<file path="config.mk">
export PLATFORM = ihp-sg13g2
export DESIGN_NAME = dmem_arbiter
export DESIGN_NICKNAME = d
export VERILOG_FILES = /design/src/rtl/dmem_arbiter.sv
export SDC_FILE = /design/constraint.sdc
export NUM_CORES = 1
export LEC_CHECK = 0
export ABC_AREA = 1
export BUFFER_PORTS_ARGS = -buffer_cell sg13g2_buf_2
export CAP_MARGIN = 20
export CORE_MARGIN = 17
export CORE_UTILIZATION = 54
export DETAILED_ROUTE_END_ITERATION = 7
export GPL_TIMING_DRIVEN = 0
export PLACE_DENSITY_LB_ADDON = 0.15
export SLEW_MARGIN = 10
export SYNTH_ARGS = -nofsm -noshare
export SYNTH_HDL_FRONTEND = slang
export SYNTH_SLANG_ARGS = --single-unit
</file>
<file path="constraint.sdc">
create_clock -name clk -period 8.5 [get_ports clk]
set_input_delay 1.7 -clock clk [delete_from_list [all_inputs] [get_ports clk]]
set_output_delay 1.7 -clock clk [all_outputs]
set_load 0.1 [all_outputs]
</file>
<file path="src/rtl/dmem_arbiter.sv">
// dmem_arbiter: two-port (CPU / debug-loader) arbiter in front of a single
// data-memory port. Each transfer runs IDLE -> ACCESS (WAIT+1 cycles) -> RESP.
// The memory is written on the last ACCESS cycle, and read data is captured
// on that same edge.
// Optional feature: define DMEM_ARB_RR_EN for round-robin arbitration on
// simultaneous requests. The default build gives the CPU fixed priority.
module dmem_arbiter #(
   parameter int unsigned WAIT = 1
) (
   input  logic        clk,
   input  logic        reset,
   input  logic        cpu_req,
   input  logic        cpu_we,
   input  logic [31:0] cpu_addr,
   input  logic [31:0] cpu_wdata,
   input  logic [1:0]  cpu_size,
   output logic        cpu_ack,
   output logic [31:0] cpu_rdata,
   output logic        cpu_stall,
   input  logic        dbg_req,
   input  logic        dbg_we,
   input  logic [31:0] dbg_addr,
   input  logic [31:0] dbg_wdata,
   input  logic [1:0]  dbg_size,
   output logic        dbg_ack,
   output logic [31:0] dbg_rdata,
   output logic        mem_write,
   output logic [31:0] mem_addr,
   output logic [31:0] mem_wdata,
   output logic [1:0]  mem_lwhb,
   output logic [1:0]  mem_swhb,
   input  logic [31:0] mem_rdata
);

   typedef enum logic [1:0] {IDLE, ACCESS, RESP} state_t;

   localparam logic       GNT_CPU = 1'b0;
   localparam logic       GNT_DBG = 1'b1;
   localparam logic [3:0] WAIT_L  = 4'(WAIT);

   state_t      state_q, state_d;
   logic [3:0]  cnt_q, cnt_d;
   logic        grant_q, grant_d;
   logic        last_grant_q, last_grant_d;
   logic        we_q, we_d;
   logic [31:0] addr_q, addr_d;
   logic [31:0] wdata_q, wdata_d;
   logic [1:0]  size_q, size_d;
   logic [31:0] cpu_rdata_q, cpu_rdata_d;
   logic [31:0] dbg_rdata_q, dbg_rdata_d;
   logic        pick_dbg;
   logic        in_access;
   logic        in_resp;

   // Winner selection among the current requests (only consumed in IDLE)
   always_comb begin
      pick_dbg = dbg_req;
      if (cpu_req && dbg_req) begin
`ifdef DMEM_ARB_RR_EN
         pick_dbg = (last_grant_q == GNT_CPU);
`else
         pick_dbg = GNT_CPU;
`endif
      end
   end

   // Next-state logic: arbitration, wait countdown, read-data capture
   always_comb begin
      state_d      = state_q;
      cnt_d        = cnt_q;
      grant_d      = grant_q;
      last_grant_d = last_grant_q;
      we_d         = we_q;
      addr_d       = addr_q;
      wdata_d      = wdata_q;
      size_d       = size_q;
      cpu_rdata_d  = cpu_rdata_q;
      dbg_rdata_d  = dbg_rdata_q;
      case (state_q)
         IDLE: begin
            if (cpu_req || dbg_req) begin
               state_d      = ACCESS;
               cnt_d        = WAIT_L;
               grant_d      = pick_dbg;
               last_grant_d = pick_dbg;
               if (pick_dbg == GNT_DBG) begin
                  we_d    = dbg_we;
                  addr_d  = dbg_addr;
                  wdata_d = dbg_wdata;
                  size_d  = dbg_size;
               end else begin
                  we_d    = cpu_we;
                  addr_d  = cpu_addr;
                  wdata_d = cpu_wdata;
                  size_d  = cpu_size;
               end
            end
         end
         ACCESS: begin
            if (cnt_q == 4'd0) begin
               state_d = RESP;
               if (!we_q) begin
                  if (grant_q == GNT_DBG) dbg_rdata_d = mem_rdata;
                  else                    cpu_rdata_d = mem_rdata;
               end
            end else begin
               cnt_d = cnt_q - 4'd1;
            end
         end
         RESP:    state_d = IDLE;
         default: state_d = IDLE;
      endcase
   end

   // State and datapath registers; reset aborts any transfer in flight
   always_ff @(posedge clk or posedge reset) begin
      if (reset) begin
         state_q      <= IDLE;
         cnt_q        <= 4'd0;
         grant_q      <= GNT_CPU;
         last_grant_q <= GNT_DBG;
         we_q         <= 1'b0;
         addr_q       <= 32'd0;
         wdata_q      <= 32'd0;
         size_q       <= 2'd0;
         cpu_rdata_q  <= 32'd0;
         dbg_rdata_q  <= 32'd0;
      end else begin
         state_q      <= state_d;
         cnt_q        <= cnt_d;
         grant_q      <= grant_d;
         last_grant_q <= last_grant_d;
         we_q         <= we_d;
         addr_q       <= addr_d;
         wdata_q      <= wdata_d;
         size_q       <= size_d;
         cpu_rdata_q  <= cpu_rdata_d;
         dbg_rdata_q  <= dbg_rdata_d;
      end
   end

   // Output decode: memory fields only driven during ACCESS, acks only in RESP
   always_comb begin
      in_access = (state_q == ACCESS);
      in_resp   = (state_q == RESP);
      mem_write = in_access && (cnt_q == 4'd0) && we_q;
      mem_addr  = in_access ? addr_q  : 32'd0;
      mem_wdata = in_access ? wdata_q : 32'd0;
      mem_lwhb  = in_access ? size_q  : 2'd0;
      mem_swhb  = in_access ? size_q  : 2'd0;
      cpu_ack   = in_resp && (grant_q == GNT_CPU);
      dbg_ack   = in_resp && (grant_q == GNT_DBG);
      cpu_stall = cpu_req && !cpu_ack;
      cpu_rdata = cpu_rdata_q;
      dbg_rdata = dbg_rdata_q;
   end

endmodule

</file>
==> results of run 1 <==
[how the worst min path moves through the flow]
stage | startpoint | to
final | cnt_q[3]$_DFFE_PP0P_ | cnt_q[3]$_DFFE_PP0P_
after global routing | dbg_rdata[17]$_DFFE_PP0P_ | dbg_rdata[17]$_DFFE_PP0P_
after CTS | cnt_q[3]$_DFFE_PP0P_ | cnt_q[3]$_DFFE_PP0P_
after detailed placement | cnt_q[3]$_DFFE_PP0P_ | cnt_q[3]$_DFFE_PP0P_
after global placement | cnt_q[3]$_DFFE_PP0P_ | cnt_q[3]$_DFFE_PP0P_
after floorplan | cnt_q[3]$_DFFE_PP0P_ | cnt_q[3]$_DFFE_PP0P_
[cell type report]
type / count / area [µm²]
multi-input cells: 490 / 4270
repair buffers: 391 / 3390
clock inverters: 10 / 54.4
fillers: 947 / 4920
plain buffers: 70 / 767
inverters: 77 / 419
flip-flops and latches: 138 / 6760
clock buffers: 49 / 1500
[layer usage]
metal | GRT usage [%] | vias up | routed length (µm)
Metal2 | 33.4 | 3238 | 17800
Metal4 | 0.621 | 0 | 1610
Metal3 | 21.4 | 239 | 15700
Metal5 | 0 | - | 0
Metal1 | - | 3593 | -
[power by group]
part	internal, W	switching, W
sequential	0.00132	0.0000812
combinational	0.000445	0.00176
clock	0.000561	0.000242
[registers in the layout, indices dropped and copies added, names as in the netlist]
register / flops
state_q: 2
cpu_rdata: 32
cnt_q: 4
size_q: 2
dbg_rdata: 32
we_q: 1
grant_q: 1
wdata_q: 32
addr_q: 32
[cells by family (layout without fill, tap and decap cells)]
logic type	Yosys count	in the layout	synth area share, %
simple gates	348	348	23.4
flops	138	138	55.4
buf+inv	147	597	9.72
compound gates	142	142	11.5
[worst max-delay path, stage by stage]
cell and delay [ns]:
buf_2 0.07, inv_1 0.13, buf_1 0.13, buf_1 0.17, nor2_1 0.07, buf_2 0.20
[synth_stat cells]
library cell / n
a22oi_1: 68
buf_1: 37
nand2_2: 17
inv_1: 77
o21ai_1: 4
nor2_1: 68
nor3_2: 1
nor3_1: 3
nand3_1: 135
nor2_2: 2
a21oi_1: 70
buf_8: 13
buf_2: 18
dfrbpq_1: 138
nand2_1: 122
buf_4: 2
[stage by stage]
step | cells | power [W] | utilization (%)
final | 1225 | 0.00441 | 77.7
after global routing | 1225 | 0.00456 | 77.7
after CTS | 1225 | 0.00441 | 77.7
after detailed placement | 1166 | 0.00360 | 70.7
after global placement | 1079 | 0.00353 | 67.8
after floorplan | 775 | 0.00307 | -
==> out/metrics.yaml, run 1 <==
run_status:
  status: "complete, but fails checks"
  failed_checks: "fanout limit"
sta:
  maxSlewViolCount: 0
  drv_fanout: 1
  min_period_over_period_pct: 49.1
  max_freq_mhz: 239
  max_slew_margin_pct: 88.7
  fin_tns_setup_ns: 0
  fin_crit_ns: 4.18
  setup_slack_ns: 4.32
  final_hold_viol_count: 0
  rsz0062_at_grt: "false"
  finalSetupViolations: 0
  timing.hold.ws_ns: 0.268
  skew_ns: 0.0270
  max_slew.worst_pin.slew_ns: 0.282
worst_setup_path:
  r2r_start: "state_q[1]$_DFFE_PP0P_"
  r2r_slack_ns: 6.81
  crit_type: "in -> out"
  worstSetupStartpointType: "primary input"
  end_kind: "output port"
  r2r_end: "cpu_rdata[6]$_DFFE_PP0P_"
  crit_arrival_ns: 2.48
  startpoint: "cpu_req"
  reg2reg_depth: 11
  required_ns: 6.80
  endpoint: "cpu_stall"
  cp_max_fo: 8
floorplanning:
  io_pins: 306
  initial_utilization_pct: 55.3
  die-area_mm2: 0.0340
  rows: 39
  tap_cells: 0
  die_h_um: 184
  dieWidth_um: 184
  coreArea_mm2: 0.0221
power_and_ir_drop:
  leakagePower_nw: 451
  power_density_mw_per_mm2: 257
  irDropWorstVdd_uv: 4120
final_layout:
  nNetsFinal: 1387
  areaGrowthSynthToFinish_pct: 40.5
  diodes: 0
  final_area_mm2: 0.0172
  final_common_cell: "buf_2"
  drive_above_1_share_pct: 33.1
  final_cell_mix: "buf_2, dfrbpq_1, nand3_1"
logic_synthesis:
  yosysSeqAreaShare_pct: 55.4
  ys_top_cells_by_area: "dfrbpq_1, nand3_1, nand2_1"
  netlist_area_mm2: 0.0122
  yosysUniqueCellTypes: 16
  yosys.area.top_type: "dfrbpq_1"
  ys_seq_elements: 138
  synthDominantCellAreaShare_pct: 55.4
  syn-num-nets: 945
  syn_avg_cell_area_um2: 15.8
  synth_warnings: 1
  syn_inst: 775
placement:
  dp_hpwl_um: 27700
  placed_cell_area_mm2: 0.0156
  gp_congestion: 0.608
  dp_slack_ns: 4.31
  portBuffers: 304
cts:
  cts_tree: "built"
  clockRootBuffer: "buf_8"
  cts_sinks: 138
  cts_resized: 0
  ctsHoldBuffers: 0
  cts-buffers-inserted: 49
  cts_buffer_depth: 3
  clkLatencyLatePin_ns: 0.38
  htree_levels: 5
  cts_setup_buffers: 0
  clk_transition_reported_paths_ns: 0.03
drt:
  drc: 0
  drt_iter0_drc: 415
  firstDrtPassIters: 5
  wire_per_inst_um: 28.7
  antenna_left: 0
  finalWirelength_um: 35100
  vias_per_cell: 5.77
  vias: 7070
hold_path:
  worstHoldPathCells: 2
  hp-class: "reg -> reg"
global_routing:
  grt_pass1_wl_um: 52200
  antenna_found_initial: 0
  grt_usage_pct: 13.5
  globalRouteOverflowTotal: 0
  grt_pass1_vias: 7325
  grt_max_degree: 17
flow_run:
  cap_violations: 0
(Power assumes the default switching activity.)
==> inputs of run 2 (changes only) <==
--- a/config.mk
+++ b/config.mk
@@ -9,7 +9,7 @@
 export BUFFER_PORTS_ARGS = -buffer_cell sg13g2_buf_2
 export CAP_MARGIN = 20
 export CORE_MARGIN = 17
-export CORE_UTILIZATION = 54
+export CORE_UTILIZATION = 45
 export DETAILED_ROUTE_END_ITERATION = 7
 export GPL_TIMING_DRIVEN = 0
 export PLACE_DENSITY_LB_ADDON = 0.15
==> constraint.sdc (replaced) <==
create_clock -name clk -period 3.55 [get_ports clk]
set_input_delay 0.71 -clock clk [delete_from_list [all_inputs] [get_ports clk]]
set_output_delay 0.71 -clock clk [all_outputs]
set_load 0.1 [all_outputs]
==> run 2 against run 1 <==
Net effect: the flow still finishes with violations (fanout limit); sequential cell count did not move; critical path depth up 5; register-to-register slack lost 4.9 ns; routed wire length increased by 0.68%; count of clock-buffer cells in the layout unchanged; global-route usage decreased by 1.8 points; core utilization down 13 points; final cell count stayed put; final area stayed put; clock skew down 0.014 ns; non-clock buffer count unchanged; critical endpoint is now mem_swhb[0]; largest cell class unchanged; highest routed layer is now Metal5.
==> out/metrics.yaml, run 2 (synthesized netlist as in run 1, its figures left out) <==
worst_setup_path:
  cpMostUsedCell: "buf_1"
  crit_type: "reg -> out"
  cp_max_fo: 8  # unchanged
  end_kind: "output port"
  critical_path.max_stage_delay_ns: 0.21  # about the same
  required_ns: 2.84  # -3.96 ns
  worstPathCellList: "inv_1 > nand2_1 > buf_2 > buf_1 > buf_2 > buf_1 > buf_1 > buf_1 > nor2_1 > buf_1 > buf_2"
  worstSetupStartpointType: "flop"
  r2r_slack_ns: 1.86  # -4.95 ns
  crit_arrival_ns: 1.95  # -0.53 ns
  cp_slowest_cell: "buf_1"
sta:
  fin_crit_ns: 2.66
  min_period_over_period_pct: 74.9
  drv_fanout: 1  # unchanged
  max_slew.worst_pin.slew_ns: 0.293  # +0.0107 ns
  max_freq_mhz: 376
  final_hold_viol_count: 0  # unchanged
  setup_slack_ns: 0.890  # -3.43 ns
  maxSlewViolCount: 0  # unchanged
  rsz0062_at_grt: "false"
  max_slew_margin_pct: 88.3  # -0.43 points
  skew_ns: 0.0126  # -0.0145 ns
  finalSetupViolations: 0  # unchanged
placement:
  gp_congestion: 0.606  # -0.33%
  post-place-cells: 1166  # unchanged
  dp_slack_ns: 1.25  # -3.07 ns
  dp_hpwl_um: 28300  # +2.1%
  portBuffers: 304  # unchanged
cts:
  ctsHoldBuffers: 0  # unchanged
  clkLatencyLatePin_ns: 0.38  # about the same
  cts_tree: "built"
  clockRootBuffer: "buf_8"
  cts-buffers-inserted: 49  # unchanged
  cts_resized: 0  # unchanged
  cts_sinks: 138  # unchanged
  cts_buffer_depth: 3  # unchanged
  cts_setup_buffers: 0  # unchanged
  htree_levels: 5  # unchanged
  clk_transition_reported_paths_ns: 0.03  # about the same
floorplanning:
  die-area_mm2: 0.0395  # +16%
  rows: 43  # +10%
  initial_utilization_pct: 45.8  # -9.5 points
  coreArea_mm2: 0.0267  # +21%
  io_pins: 306  # unchanged
  tap_cells: 0  # unchanged
  dieWidth_um: 199  # +7.8%
  die_h_um: 199  # +7.8%
final_layout:
  diodes: 0  # unchanged
  nNetsFinal: 1387  # unchanged
  final_common_cell: "buf_2"
  regArea_mm2: 0.00676  # unchanged
  final_cell_mix: "buf_2, dfrbpq_1, nand3_1"
  multiInputGateArea_mm2: 0.00427  # unchanged
  instances_no_fill: 1225  # unchanged
  num-fill-cells: 1399  # +48%
  areaGrowthSynthToFinish_pct: 40.5  # unchanged
  drive_above_1_share_pct: 33.1  # unchanged
  utilization_pct: 64.3  # -13 points
drt:
  drt_iter0_drc: 353  # -15%
  vias_per_cell: 5.69  # -1.4%
  antenna_left: 0  # unchanged
  wire_per_inst_um: 28.9  # +0.68%
  finalWirelength_um: 35300  # +0.68%
  vias: 6969  # -1.4%
  drc: 0  # unchanged
  firstDrtPassIters: 5  # unchanged
global_routing:
  grt_usage_pct: 11.7  # -1.8 points
  grt_pass1_wl_um: 52400  # +0.41%
  antenna_found_initial: 0  # unchanged
  globalRouteOverflowTotal: 0  # unchanged
  grt_pass1_vias: 7407  # +1.1%
  grt_max_degree: 17  # unchanged
power_and_ir_drop:
  power_density_mw_per_mm2: 614  # +140%
  pwr-share-seq_pct: 31.8  # about the same
  power.switching_w: 0.00497  # +140%
  combPwrFrac_pct: 50.0  # about the same
  intPower_w: 0.00556  # +140%
  p_clk_share_pct: 18.2  # about the same
  switching_share_pct: 47.2  # -0.095 points
  leakagePower_nw: 723  # +60%
  irDropWorstVdd_uv: 10400  # +150%
hold_path:
  hp-class: "reg -> reg"
run_status:
  failed_checks: "fanout limit"
  status: "complete, but fails checks"
flow_run:
  cap_violations: 0  # unchanged
run 2: cell counts in the layout (fill, tap and decap cells not counted):
Identical to the previous run, type by type.
run 2: worst max-delay path, delay by kind of cell, from the launching register on:
kind | cells | cell delay [ns]
and+or+nand+nor | 2 | 0.12
DFF | 1 | 0.18
buffers and inverters | 9 | 1.28
run 2: path summary, 6_finish.rpt:
kind | startpoint | depth (start not counted) | to
setup / recovery | state_q[1]$_DFFE_PP0P_ | 11 | mem_swhb[0]
hold / removal | cnt_q[3]$_DFFE_PP0P_ | 2 | cnt_q[3]$_DFFE_PP0P_
setup reg to reg | state_q[1]$_DFFE_PP0P_ | 11 | dbg_rdata[28]$_DFFE_PP0P_
hold reg to reg | cnt_q[3]$_DFFE_PP0P_ | 2 | cnt_q[3]$_DFFE_PP0P_
max in group asynchronous | reset | 6 | addr_q[0]$_DFFE_PP0P_
min in group asynchronous | reset | 4 | dbg_rdata[31]$_DFFE_PP0P_
run 2: power groups by stage:
stage	Clock [W]	Sequential (W)	Combinational, W
finish	0.00192	0.00335	0.00527
global placement	0	0.00337	0.00511
CTS	0.00193	0.00335	0.00528
global route	0.00201	0.00340	0.00552
floorplan	0	0.00458	0.00278
detailed placement	0	0.00336	0.00526
run 2: per-layer routing:
metal | GRT usage [%] | vias to the layer above | wire length (µm)
Metal5 | 0 | - | 16
Metal2 | 27.9 | 3226 | 17400
Metal3 | 19.7 | 152 | 16800
Metal1 | - | 3587 | -
Metal4 | 0 | 4 | 1130
run 2: final cells by class:
class,instances,area share [%]
buffer,70,4.47
inverter,77,2.44
clock buffer,49,8.77
timing repair buffer,391,19.8
sequential,138,39.4
clock inverter,10,0.317
multi-input combinational,490,24.9
run 2: stage by stage:
| step | TNS (ns) | power (W) | hold slack [ns] | instance area, µm² |
|---|---|---|---|---|
| final | 0 | 0.0105 | 0.275 | 17200 |
| after CTS | 0 | 0.0106 | 0.278 | 17200 |
| after global routing | 0 | 0.0109 | 0.292 | 17200 |
| after global placement | -100.74 | 0.00848 | 0.264 | 15000 |
| after floorplan | 0 | 0.00736 | 0.249 | 12200 |
| after detailed placement | 0 | 0.00863 | 0.269 | 15600 |
